`config.mk`:
```
export PLATFORM = asap7
export DESIGN_NAME = pre_if_flat
export DESIGN_NICKNAME = d
export VERILOG_FILES = /design/src/rtl/pre_if_if.sv /design/src/rtl/pre_if.sv /design/src/flat_wrapper.sv
export SDC_FILE = /design/constraint.sdc
export NUM_CORES = 1
export LEC_CHECK = 0
export ABC_AREA = 1
export BUFFER_PORTS_ARGS = -buffer_cell BUFx2_ASAP7_75t_R
export CAP_MARGIN = 20
export CORE_MARGIN = 1
export CORE_UTILIZATION = 31
export CORNER = TC
export CTS_CLUSTER_DIAMETER = 10
export DETAILED_ROUTE_END_ITERATION = 6
export PLACE_DENSITY_LB_ADDON = 0.1
export SLEW_MARGIN = 15
export SYNTH_ARGS = -nofsm -noshare
export SYNTH_HDL_FRONTEND = slang
export SYNTH_SLANG_ARGS = --single-unit
```
`constraint.sdc`:
```
# times in ps, capacitances in fF
create_clock -name clk -period 500 [get_ports clk]
set_input_delay 50 -clock clk [delete_from_list [all_inputs] [get_ports clk]]
set_output_delay 50 -clock clk [all_outputs]
set_load 1 [all_outputs]
```
`src/rtl/pre_if_if.sv`:
```
// pre_if bus bundle: instruction SRAM-like address handshake plus IF handoff.
// master = pre_if (drives request/handoff), slave = SRAM port + IF stage.
interface pre_if_if;
    logic        inst_req;
    logic [31:0] inst_addr;
    logic        inst_addr_ok;
    logic        if_allowin;
    logic        to_if_valid;
    logic [31:0] to_if_pc;
    logic        to_if_cancel;
    logic        to_if_adel;

    modport master (
        output inst_req, inst_addr,
        output to_if_valid, to_if_pc, to_if_cancel, to_if_adel,
        input  inst_addr_ok, if_allowin
    );

    modport slave (
        input  inst_req, inst_addr,
        input  to_if_valid, to_if_pc, to_if_cancel, to_if_adel,
        output inst_addr_ok, if_allowin
    );
endinterface

```
`src/rtl/pre_if.sv`:
```
// pre_if: fetch-address generator ahead of IF (REQ/HOLD[/ADEL] FSM).
// Ports: clk, reset (async, active-low), exception_like_now(_pc) CP0
// redirect, br_taken/br_target ID redirect, bus (pre_if_if.master).
// Macro PRE_IF_ADEL_CHECK_EN adds the misaligned-fetch ADEL state.
module pre_if #(
    parameter logic [31:0] RESET_PC   = 32'hBFC0_0000,
    parameter int unsigned INST_BYTES = 4
) (
    input  logic            clk,
    input  logic            reset,
    input  logic            exception_like_now,
    input  logic [31:0]     exception_like_now_pc,
    input  logic            br_taken,
    input  logic [31:0]     br_target,
    pre_if_if.master        bus
);

`ifdef PRE_IF_ADEL_CHECK_EN
    typedef enum logic [1:0] {
        S_REQ  = 2'd0,
        S_HOLD = 2'd1,
        S_ADEL = 2'd2
    } state_e;
`else
    typedef enum logic [1:0] {
        S_REQ  = 2'd0,
        S_HOLD = 2'd1
    } state_e;
`endif

    state_e      state_q, state_d;
    logic [31:0] fetch_pc_q, fetch_pc_d;
    logic        inst_req_q, inst_req_d;
    logic        pend_v_q, pend_v_d;
    logic        pend_exc_q, pend_exc_d;
    logic [31:0] pend_pc_q, pend_pc_d;
    logic        cancel_q, cancel_d;

    logic        handshake;
    logic        redir_now;
    logic        idle;
    logic        load;
    logic        capture;
    logic        misalign;
    logic        adel_show;
    logic [31:0] npc;
    logic [31:0] tgt;
    logic [31:0] addr;

    assign handshake = (state_q == S_REQ) && inst_req_q && bus.inst_addr_ok;
    assign redir_now = exception_like_now || br_taken;
    // No request in flight: just after reset, or parked in ADEL.
    assign idle      = !(handshake || (state_q == S_HOLD));

    always_comb begin
        npc = fetch_pc_q + 32'(INST_BYTES);
        if (exception_like_now)
            npc = exception_like_now_pc;
        else if (pend_v_q && pend_exc_q)
            npc = pend_pc_q;
        else if (br_taken)
            npc = br_target;
        else if (pend_v_q)
            npc = pend_pc_q;
    end

    // An idle load without any redirect keeps the current PC.
    assign tgt = (idle && !redir_now && !pend_v_q) ? fetch_pc_q : npc;

`ifdef PRE_IF_ADEL_CHECK_EN
    logic adel_done_q, adel_done_d;
    assign misalign  = (tgt[1:0] != 2'b00);
    assign adel_show = (state_q == S_ADEL) && !adel_done_q;
`else
    assign misalign  = 1'b0;
    assign adel_show = 1'b0;
`endif

    always_comb begin
        state_d    = state_q;
        fetch_pc_d = fetch_pc_q;
        pend_v_d   = pend_v_q;
        pend_exc_d = pend_exc_q;
        pend_pc_d  = pend_pc_q;
        cancel_d   = cancel_q;
        load       = 1'b0;
        capture    = 1'b0;
`ifdef PRE_IF_ADEL_CHECK_EN
        adel_done_d = adel_done_q;
`endif
        unique case (state_q)
            S_REQ: begin
                if (!inst_req_q) begin
                    load = 1'b1;
                end else if (bus.inst_addr_ok) begin
                    if (bus.if_allowin) begin
                        load = 1'b1;
                    end else begin
                        state_d = S_HOLD;
                        capture = 1'b1;
                    end
                end else begin
                    capture = 1'b1;
                end
            end
            S_HOLD: begin
                if (bus.if_allowin)
                    load = 1'b1;
                else
                    capture = 1'b1;
            end
`ifdef PRE_IF_ADEL_CHECK_EN
            S_ADEL: begin
                if (redir_now)
                    load = 1'b1;
                else if (!adel_done_q && bus.if_allowin)
                    adel_done_d = 1'b1;
            end
`endif
            default: state_d = S_REQ;
        endcase

        // Redirect while a PC is in flight: park it, mark that PC stale.
        if (capture) begin
            if (exception_like_now) begin
                pend_v_d   = 1'b1;
                pend_exc_d = 1'b1;
                pend_pc_d  = exception_like_now_pc;
                cancel_d   = 1'b1;
            end else if (br_taken) begin
                cancel_d = 1'b1;
                if (!(pend_v_q && pend_exc_q)) begin
                    pend_v_d   = 1'b1;
                    pend_exc_d = 1'b0;
                    pend_pc_d  = br_target;
                end
            end
        end

        if (load) begin
            fetch_pc_d = tgt;
            pend_v_d   = 1'b0;
            pend_exc_d = 1'b0;
            cancel_d   = 1'b0;
`ifdef PRE_IF_ADEL_CHECK_EN
            adel_done_d = 1'b0;
            state_d     = misalign ? S_ADEL : S_REQ;
`else
            state_d     = S_REQ;
`endif
        end

        inst_req_d = (state_d == S_REQ) && !(load && misalign);
    end

    always_ff @(posedge clk or negedge reset) begin
        if (!reset) begin
            state_q    <= S_REQ;
            fetch_pc_q <= RESET_PC;
            inst_req_q <= 1'b0;
            pend_v_q   <= 1'b0;
            pend_exc_q <= 1'b0;
            pend_pc_q  <= 32'h0;
            cancel_q   <= 1'b0;
        end else begin
            state_q    <= state_d;
            fetch_pc_q <= fetch_pc_d;
            inst_req_q <= inst_req_d;
            pend_v_q   <= pend_v_d;
            pend_exc_q <= pend_exc_d;
            pend_pc_q  <= pend_pc_d;
            cancel_q   <= cancel_d;
        end
    end

`ifdef PRE_IF_ADEL_CHECK_EN
    always_ff @(posedge clk or negedge reset) begin
        if (!reset)
            adel_done_q <= 1'b0;
        else
            adel_done_q <= adel_done_d;
    end
`endif

    assign addr             = {fetch_pc_q[31:2], 2'b00};
    assign bus.inst_req     = inst_req_q;
    assign bus.inst_addr    = addr;
    assign bus.to_if_valid  = handshake || (state_q == S_HOLD) || adel_show;
    assign bus.to_if_cancel = bus.to_if_valid && (cancel_q || redir_now);
    assign bus.to_if_adel   = adel_show;
`ifdef PRE_IF_ADEL_CHECK_EN
    assign bus.to_if_pc = (state_q == S_ADEL) ? fetch_pc_q : addr;
`else
    assign bus.to_if_pc = addr;
`endif

endmodule
```
`src/flat_wrapper.sv`:
```
// flat-port wrapper written by rule: the top's interface ports become plain ports
module pre_if_flat 
#(
    parameter logic [31:0] RESET_PC   = 32'hBFC0_0000,
    parameter int unsigned INST_BYTES = 4
)
  (clk, reset, exception_like_now, exception_like_now_pc, br_taken, br_target, bus_inst_req, bus_inst_addr, bus_to_if_valid, bus_to_if_pc, bus_to_if_cancel, bus_to_if_adel, bus_inst_addr_ok, bus_if_allowin);
  pre_if_if bus_i ();
  input  logic clk;
  input  logic reset;
  input  logic exception_like_now;
  input  logic [31:0] exception_like_now_pc;
  input  logic br_taken;
  input  logic [31:0] br_target;
  output wire logic [$bits(bus_i.inst_req)-1:0] bus_inst_req;
  output wire logic [$bits(bus_i.inst_addr)-1:0] bus_inst_addr;
  output wire logic [$bits(bus_i.to_if_valid)-1:0] bus_to_if_valid;
  output wire logic [$bits(bus_i.to_if_pc)-1:0] bus_to_if_pc;
  output wire logic [$bits(bus_i.to_if_cancel)-1:0] bus_to_if_cancel;
  output wire logic [$bits(bus_i.to_if_adel)-1:0] bus_to_if_adel;
  input wire logic [$bits(bus_i.inst_addr_ok)-1:0] bus_inst_addr_ok;
  input wire logic [$bits(bus_i.if_allowin)-1:0] bus_if_allowin;
  assign bus_inst_req = bus_i.inst_req;
  assign bus_inst_addr = bus_i.inst_addr;
  assign bus_to_if_valid = bus_i.to_if_valid;
  assign bus_to_if_pc = bus_i.to_if_pc;
  assign bus_to_if_cancel = bus_i.to_if_cancel;
  assign bus_to_if_adel = bus_i.to_if_adel;
  assign bus_i.inst_addr_ok = bus_inst_addr_ok;
  assign bus_i.if_allowin = bus_if_allowin;
  pre_if #(.RESET_PC(RESET_PC), .INST_BYTES(INST_BYTES)) u_core (.clk(clk), .reset(reset), .exception_like_now(exception_like_now), .exception_like_now_pc(exception_like_now_pc), .br_taken(br_taken), .br_target(br_target), .bus(bus_i));
endmodule
```
After elaboration in Yosys (flattened, before gate mapping). Cells that the tools add are included.

Register bits: 70. Bits of input ports: 70. Output and inout port bits: 68. Logic and storage cells: 67.

Add/subtract/negate cells: 1. Equal/unequal tests: 3. Mux-type cells: 34. Bitwise operators: 1. Reduce and logical (&&, ||, !) cells: 21.

Operators with widths (number): 32-bit two-way mux (7); 32-bit by 3-bit adder with 32-bit output, second input constant (1); 1-bit two-way mux (20); 2-bit two-way mux (4); 1-bit logical AND (6); 3-bit AND reduction (2); 2-bit logical NOT (2); 1-bit case mux with 2 select lines (2); 2-bit case mux with 2 select lines (1); 2-bit AND reduction (2); 2-bit nonzero test (2); 1-bit logical NOT (3); 1-bit logical OR (3); 3-bit by 2-bit != test with 1-bit output, second input constant (1); 3-bit nonzero test (1); 2-bit by 1-bit equality test with 1-bit output, second input constant (1); 2-bit != test, second input constant (1); 1-bit inverter (1).

Depth between registers and ports, before layout. Gate-level depths: netlist of run 1.

Depth after elaboration: 9. Gate-level depth with buffers: 10. Mapped depth without buffers: 9.

Worst setup path before layout of run 1. OpenSTA, ideal clock, no wires.

Path kind: flip-flop to flip-flop. Start: register u_core.fetch_pc_q[18]. End: register u_core.fetch_pc_q[26]. Library setup time: 23.9 ps. Data arrival time: 245.0 ps. Required time: 476.1 ps. Path slack: 231.1 ps. Stages on the path, launching flop included: 9. Buffers on the path: 0. Clock period less this slack: 268.9 ps. Cells stage by stage: DFFASRHQNx1 -> NOR2x2 -> NAND2x1 -> NOR2x1 -> NAND2x1 -> NOR2x1 -> OAI21x1 -> NAND2x1 -> AOI21x1.

Longest elaborated chain between the ends: 5.

RTL lines: start, declared (line pre_if.sv:32) `logic [31:0] fetch_pc_q, fetch_pc_d;`; start signal, assigned (line pre_if.sv:167) `fetch_pc_q <= fetch_pc_d;`; 32-bit by 3-bit adder with 32-bit output (line pre_if.sv:56) `npc = fetch_pc_q + 32'(INST_BYTES);`; 32-bit two-way mux (line pre_if.sv:63) `else if (pend_v_q)`; 32-bit two-way mux (line pre_if.sv:61) `else if (br_taken)`; 32-bit two-way mux (line pre_if.sv:59) `else if (pend_v_q && pend_exc_q)`; 32-bit two-way mux (line pre_if.sv:57) `if (exception_like_now)`.

Every way passes these cells. A chain may end at the register's enable or synchronous reset.

Worst setup path in the final report of run 1.
Start: register u_core.pend_v_q. End: register u_core.fetch_pc_q[12].

Longest elaborated chain between the ends: 4. Elaborated cells on any way between the ends: 9. Those cells by class: mux: 4; bitwise: 1; reduce/logical: 4.

RTL lines: start, declared (line pre_if.sv:34) `logic pend_v_q, pend_v_d;`; start signal, assigned (line pre_if.sv:169) `pend_v_q <= pend_v_d;`; 32-bit two-way mux or 1-bit logical NOT (tied branches) (line pre_if.sv:63, pre_if.sv:68); 32-bit two-way mux or 1-bit logical AND (tied branches) (line pre_if.sv:61, pre_if.sv:68); 32-bit two-way mux or 1-bit inverter (tied branches); 32-bit two-way mux or 2-bit AND reduction (tied branches).

Several ways; a longest one is shown, not always the timed one.

==> impl_metrics.csv, run 1 <==
group,metric,value,unit
critical_path,crit_type,"flop to flop",
grt,grt_pass1_vias,6195,
routing,wirelength,2.193,mm
timing,worst_pin_slew,189.5,ps
timing,max_slew_margin,40.77,%
clocking,clockRootBuffer,"BUFx4",
timing,tns,0,ps
finish,syn_to_final_growth,15.15,%
timing,fin_skew,5.583,ps
clocking,cts_sinks,65,
critical_path,rr_startpoint,"u_core.pend_v_q$_DFFE_PN0P_",
critical_path,path_max_fanout,30,
synth,syn_inst,694,
routing,dr.pass1.iters,4,
die,rows,60,
routing,drc,0,
hold_path,whs_path_depth,3,
power_and_ir_drop,power.density,6751,nW/µm²
timing,final.min_clock_period,353.6,ps
critical_path,crit-reg2reg-capture,"u_core.fetch_pc_q[12]$_DFFE_PN0P_",
finish,antenna_cells,0,
die,initial_core_util,31.32,%
finish,final_cell_area,95.28,µm²
timing,layout_setup_ws,146.4,ps
grt,grtUsageTotal,7.842,%
die,die_h,18.34,µm
finish,regArea,24.64,µm²
timing,final_max_slew_viol_count,0,
finish,multi_input_area,48.32,µm²
finish,num-nets-final,903,
clocking,clk-insertion-delay-late,65,ps
timing,hold_viol,0,
synth,ys_seq_area_share,29.78,%
timing,rsz0062_at_grt,"false",
synth,ys_warn_count,1,
critical_path,start_kind,"flop",
placed_design,gp_congestion,0.5576,
critical_path,crit_arrival,398,ps
critical_path,rrSetupSlack,146,ps
grt,grt_pass1_wl,3.349,mm
clocking,postCtsResizedCells,0,
power_and_ir_drop,p_leak,0.05923,µW
finish,fin_util,36.07,%
clocking,cts_hold_buffers,0,
synth,synth.distinct_cells,27,
hold_path,hold_end,"u_core.state_q[0]$_DFF_PN0_",
placed_design,port_buffers,128,
clocking,clk_path_buf_depth,2,
routing,route.antenna.remaining_nets,0,
routing,wl_per_cell,2.289,µm
clocking,post-cts-setup-buffers,0,
critical_path,reg2reg_depth,5,
finish,nFillCells,1418,
die,ios,138,
grt,grt-ovfl-total,0,
clocking,clk_pin_slew,24,ps
synth,ys_seq_elements,65,
routing,drt_iter0_markers,84,
hold_path,min_path_type,"input pin to flop",
routing,via_per_inst,6.875,
placed_design,place_area,93.46,µm²
timing,finalCritPeriodShare,70.72,%
status,status,"complete, no violations",
die,die_w,18.34,µm
clocking,cts_tree,"built",
finish,layout-drive-gt1-share,31.62,%
flow_run,drv_cap,0,
critical_path,endpoint_kind,"flop",
grt,grt_max_degree,62,
finish,layout_common_cells,"BUFx2 (129), AO21x1 (100), NOR2x1 (92), INVx1 (77)",
synth,netlist_area,82.74,µm²
clocking,cts_inserted_buffers,9,
timing,setup_viol,0,
critical_path,required,545,ps
timing,fin_hold_ws,9.818,ps
clocking,htree_levels,3,
hold_path,hold_start,"bus_if_allowin",
timing,fmax,2828,MHz
die,core_area,264.2,µm²
routing,vias,6586,
die,die_area,336.2,µm²
placed_design,dp_worst_setup_slack,136.9,ps
placed_design,post-dp-hpwl,1.541,mm
finish,final_common_cell,"BUFx2",
synth,syn_area_per_cell,0.1192,µm²
power_and_ir_drop,ir_drop,1.860,mV
-- worst max-delay path, cell delays in order (launching register included) --
cell	delay, ps
DFFASRHQNx1	90
BUFx3	47
NOR2x1	20
AND2x2	92
AOI211x1	56
AOI22x1	24
-- report_power, final --
part | total [µW] | switching, µW | internal, µW
sequential | 223 | 46.5 | 177
clock | 123 | 62.7 | 60.2
combinational | 297 | 168 | 129
-- registers in the layout, indices dropped and copies added (netlist names) --
name	cells
u_core.state_q	1
u_core.pend_pc_q	30
u_core.pend_v_q	1
u_core.pend_exc_q	1
u_core.cancel_q	1
u_core.bus.inst_req	1
u_core.fetch_pc_q	30
-- cell type report --
class	count	area share [%]
Tap cell	120	3.673
Multi-Input combinational cell	468	50.71
Clock inverter	3	0.2601
Timing Repair Buffer	138	10.83
Tie cell	70	3.213
Inverter	81	3.795
Sequential cell	65	25.86
Clock buffer	13	1.653
-- synth_stat cells, drive strengths merged --
cell         n  area share [%]
AND3         9            0.95
TIELO        1           0.053
OAI21       39             5.5
INV         81             4.3
AO21       100              11
NOR3         3            0.58
TIEHI        1           0.053
OA211       30             4.2
BUF         78             7.4
NOR2        97              11
OR3          1            0.11
NAND2       57             6.7
XOR2         2            0.39
AOI21       27             3.8
AND4         1            0.12
AOI211      30             6.3
OA21         8            0.99
AOI22       11             1.9
AND2        53             5.6
DFFASRHQN   65              30
-- routing by layer --
metal / vias to the layer above / GRT usage, % / wire length [µm]
M7: - / 0 / 0
M6: 0 / 0 / 0
M5: 0 / 2.373 / 69
M4: 77 / 2.010 / 156
M3: 375 / 15.02 / 1011
M2: 3671 / 19.05 / 955
M1: 2463 / - / -
-- cell families (layout without fill, tap and decap cells) --
logic type | after synthesis | after routing | share of synthesized area, %
xor+xnor | 2 | 2 | 0.3877
flops | 65 | 65 | 29.78
buf+inv | 159 | 235 | 11.72
simple gates | 221 | 221 | 24.63
compound gates | 245 | 245 | 33.37
other cells | 2 | 70 | 0.1057
-- through the flow --
step	power (µW)	instances
6_report	643.3	958
5_1_grt	671.9	958
4_1_cts	648.3	958
3_5_place_dp	526.2	942
3_3_place_gp	523.6	942
2_1_floorplan	467.2	762
-- worst max-delay path by stage --
| stage | cells after the start | from | end |
|---|---|---|---|
| 4_1_cts | 5 | u_core.pend_v_q$_DFFE_PN0P_ | u_core.fetch_pc_q[12]$_DFFE_PN0P_ |
| 3_5_place_dp | 8 | exception_like_now | u_core.fetch_pc_q[19]$_DFFE_PN0P_ |
| 3_3_place_gp | 8 | exception_like_now | u_core.fetch_pc_q[19]$_DFFE_PN0P_ |
| 5_1_grt | 5 | u_core.pend_v_q$_DFFE_PN0P_ | u_core.fetch_pc_q[12]$_DFFE_PN0P_ |
| 2_1_floorplan | 8 | u_core.fetch_pc_q[18]$_DFFE_PN0P_ | u_core.fetch_pc_q[26]$_DFFE_PN1P_ |
| 6_report | 5 | u_core.pend_v_q$_DFFE_PN0P_ | u_core.fetch_pc_q[12]$_DFFE_PN0P_ |
Note: power is estimated with default switching activity, not from simulation.
==> run 2, diff against run 1 <==
==> constraint.sdc (replaced) <==
# times in ps, capacitances in fF
create_clock -name clk -period 330 [get_ports clk]
set_input_delay 33 -clock clk [delete_from_list [all_inputs] [get_ports clk]]
set_output_delay 33 -clock clk [all_outputs]
set_load 1 [all_outputs]
==> run 2 against run 1 <==
  * The run now ends with hold timing unresolved
  * Final area up 1.3%
  * Critical path type unchanged
  * Largest power group unchanged
  * Fmax up 18%
  * Power is 53% higher
  * Combinational power up 55%
  * Clock power rose by 54%
  * Sequential power rose by 50%
  * Core utilization up 0.47 points
==> impl_metrics.csv, run 2 (synthesis gave the netlist of run 1 again) <==
group,metric,value,unit
status,status,"complete, but fails checks",
status,violations,"hold timing",
power_and_ir_drop,p_sw,420.1,µW
critical_path,path_max_fanout,5,
timing,final.min_clock_period,298.7,ps
timing,hold_viol,3,
die,ios,138,
clocking,cts_tree,"built",
timing,max_slew_margin,55.08,%
routing,drt_iter0_markers,70,
critical_path,start_kind,"flop",
timing,tns,0,ps
timing,rsz0062_at_grt,"false",
finish,num-nets-final,915,
timing,worst_pin_slew,143.8,ps
flow_run,drv_cap,0,
clocking,clk_pin_slew,26,ps
grt,grt_max_degree,63,
finish,reg_top3,"u_core.fetch_pc_q (30), u_core.pend_pc_q (30)",
power_and_ir_drop,intPower,564.9,µW
routing,dr.pass1.iters,3,
timing,fmax,3347,MHz
die,rows,60,
timing,fin_hold_ws,-3.354,ps
routing,route.antenna.remaining_nets,0,
power_and_ir_drop,power,985.0,µW
finish,fin_util,36.54,%
power_and_ir_drop,sw_frac_of_total,42.65,%
clocking,clockRootBuffer,"BUFx4",
critical_path,required,388,ps
finish,nFillCells,1414,
finish,antenna_cells,0,
timing,setup_viol,0,
hold_path,min_path_type,"input pin to async pin",
clocking,post-cts-setup-buffers,0,
routing,drc,0,
die,die_area,336.2,µm²
power_and_ir_drop,ir_drop,2.308,mV
finish,final_common_cell,"BUFx2",
die,initial_core_util,31.32,%
placed_design,place_area,94.42,µm²
grt,grtUsageTotal,7.803,%
grt,grt_pass1_vias,6329,
finish,layout_common_cells,"BUFx2 (131), AO21x1 (100), NOR2x1 (92), INVx1 (77)",
power_and_ir_drop,p_leak,0.06093,µW
power_and_ir_drop,seqPwrFrac,34.1,%
placed_design,port_buffers,128,
die,core_area,264.2,µm²
placed_design,post-dp-hpwl,1.585,mm
routing,wirelength,2.174,mm
critical_path,cp_slowest_cell,"DFFASRHQNx1",
critical_path,crit_type,"flop to flop",
timing,finalCritPeriodShare,90.53,%
die,die_h,18.34,µm
placed_design,gp_congestion,0.5515,
clocking,clk-insertion-delay-late,65,ps
finish,layout-drive-gt1-share,32.59,%
clocking,htree_levels,3,
power_and_ir_drop,pwr-share-clk,19.3,%
timing,final_max_slew_viol_count,0,
routing,vias,6543,
critical_path,slowest_delay,84,ps
routing,wl_per_cell,2.241,µm
routing,via_per_inst,6.745,
grt,grt-ovfl-total,0,
power_and_ir_drop,power.density,10200,nW/µm²
clocking,cts_inserted_buffers,9,
critical_path,endpoint_kind,"flop",
timing,fin_skew,5.472,ps
clocking,cts_sinks,65,
grt,grt_pass1_wl,3.368,mm
clocking,clk_path_buf_depth,2,
die,die_w,18.34,µm
power_and_ir_drop,combPwrFrac,46.6,%
critical_path,crit_chain,"NOR2x1 -> NAND2x2 -> NOR2x2 -> NAND2x2 -> NOR2x1 -> NAND2x1 -> AOI21x1 -> OAI21x1 -> AOI21x1",
finish,syn_to_final_growth,16.67,%
critical_path,crit_arrival,357,ps
finish,final_cell_area,96.53,µm²
## run 2: worst paths after layout
| kind | startpoint | to | slack [ps] | depth (start not counted) |
|---|---|---|---|---|
| setup / recovery | u_core.fetch_pc_q[5]$_DFFE_PN0P_ | u_core.fetch_pc_q[27]$_DFFE_PN1P_ | 31 | 9 |
| hold / removal | reset | u_core.pend_pc_q[22]$_DFFE_PN0P_ | -3 | 2 |
| setup reg to reg | u_core.fetch_pc_q[5]$_DFFE_PN0P_ | u_core.fetch_pc_q[27]$_DFFE_PN1P_ | 31 | 9 |
| hold reg to reg | u_core.fetch_pc_q[4]$_DFFE_PN0P_ | u_core.fetch_pc_q[4]$_DFFE_PN0P_ | 64 | 1 |
| max in group asynchronous | reset | u_core.bus.inst_req$_DFF_PN0_ | 240 | 3 |
| min in group clk | br_target[6] | u_core.pend_pc_q[6]$_DFFE_PN0P_ | 3 | 3 |
## run 2: timing repair
action | 4_1_cts | 5_1_grt
gates resized for setup | 0 | 0
hold buffers | 2 | 1
endpoints found under the hold margin | 11 | 1
## run 2: power by group through the flow
| stage | combinational, µW | sequential, µW | clock (µW) |
|---|---|---|---|
| 3_5_place_dp | 461 | 342 | 0 |
| 6_report | 459 | 335 | 190 |
| 4_1_cts | 463 | 336 | 194 |
| 5_1_grt | 487 | 341 | 202 |
| 2_1_floorplan | 381 | 327 | 0 |
| 3_3_place_gp | 458 | 342 | 0 |
## run 2: layer usage
layer | global-route usage [%] | routed length [µm] | share of wire (%) | vias to the layer above
M1 | - | - | - | 2487
M2 | 19.74 | 981 | 45 | 3651
M3 | 14.43 | 980 | 45 | 333
M4 | 2.137 | 145 | 6.7 | 72
M5 | 2.017 | 67 | 3.1 | 0
M6 | 0 | 0 | 0 | 0
M7 | 0 | 0 | 0 | -
## run 2: final cells by class
class	count	area, µm²	area share, %
Multi-Input combinational cell	468	48.32	50.05
Sequential cell	65	24.64	25.52
Timing Repair Buffer	150	11.50	11.92
Inverter	81	3.616	3.746
Tap cell	120	3.499	3.625
Tie cell	70	3.062	3.172
Clock buffer	13	1.648	1.707
Clock inverter	3	0.2479	0.2568
## run 2: stage by stage
stage	hold WS, ps	setup slack [ps]	instances
after floorplan	6.332	61.15	762
after CTS	1.031	31.01	969
after global placement	58.28	34.32	951
after detailed placement	58.70	31.01	951
after global routing	0.02085	18.63	970
final	-3.354	31.26	970
## run 2: worst max-delay path, delay by kind of cell (launching register included)
kind | cells | cell delay (ps)
AND/OR/NAND/NOR | 6 | 162
AO/OA/AOI/OAI | 3 | 43
flip-flops | 1 | 84
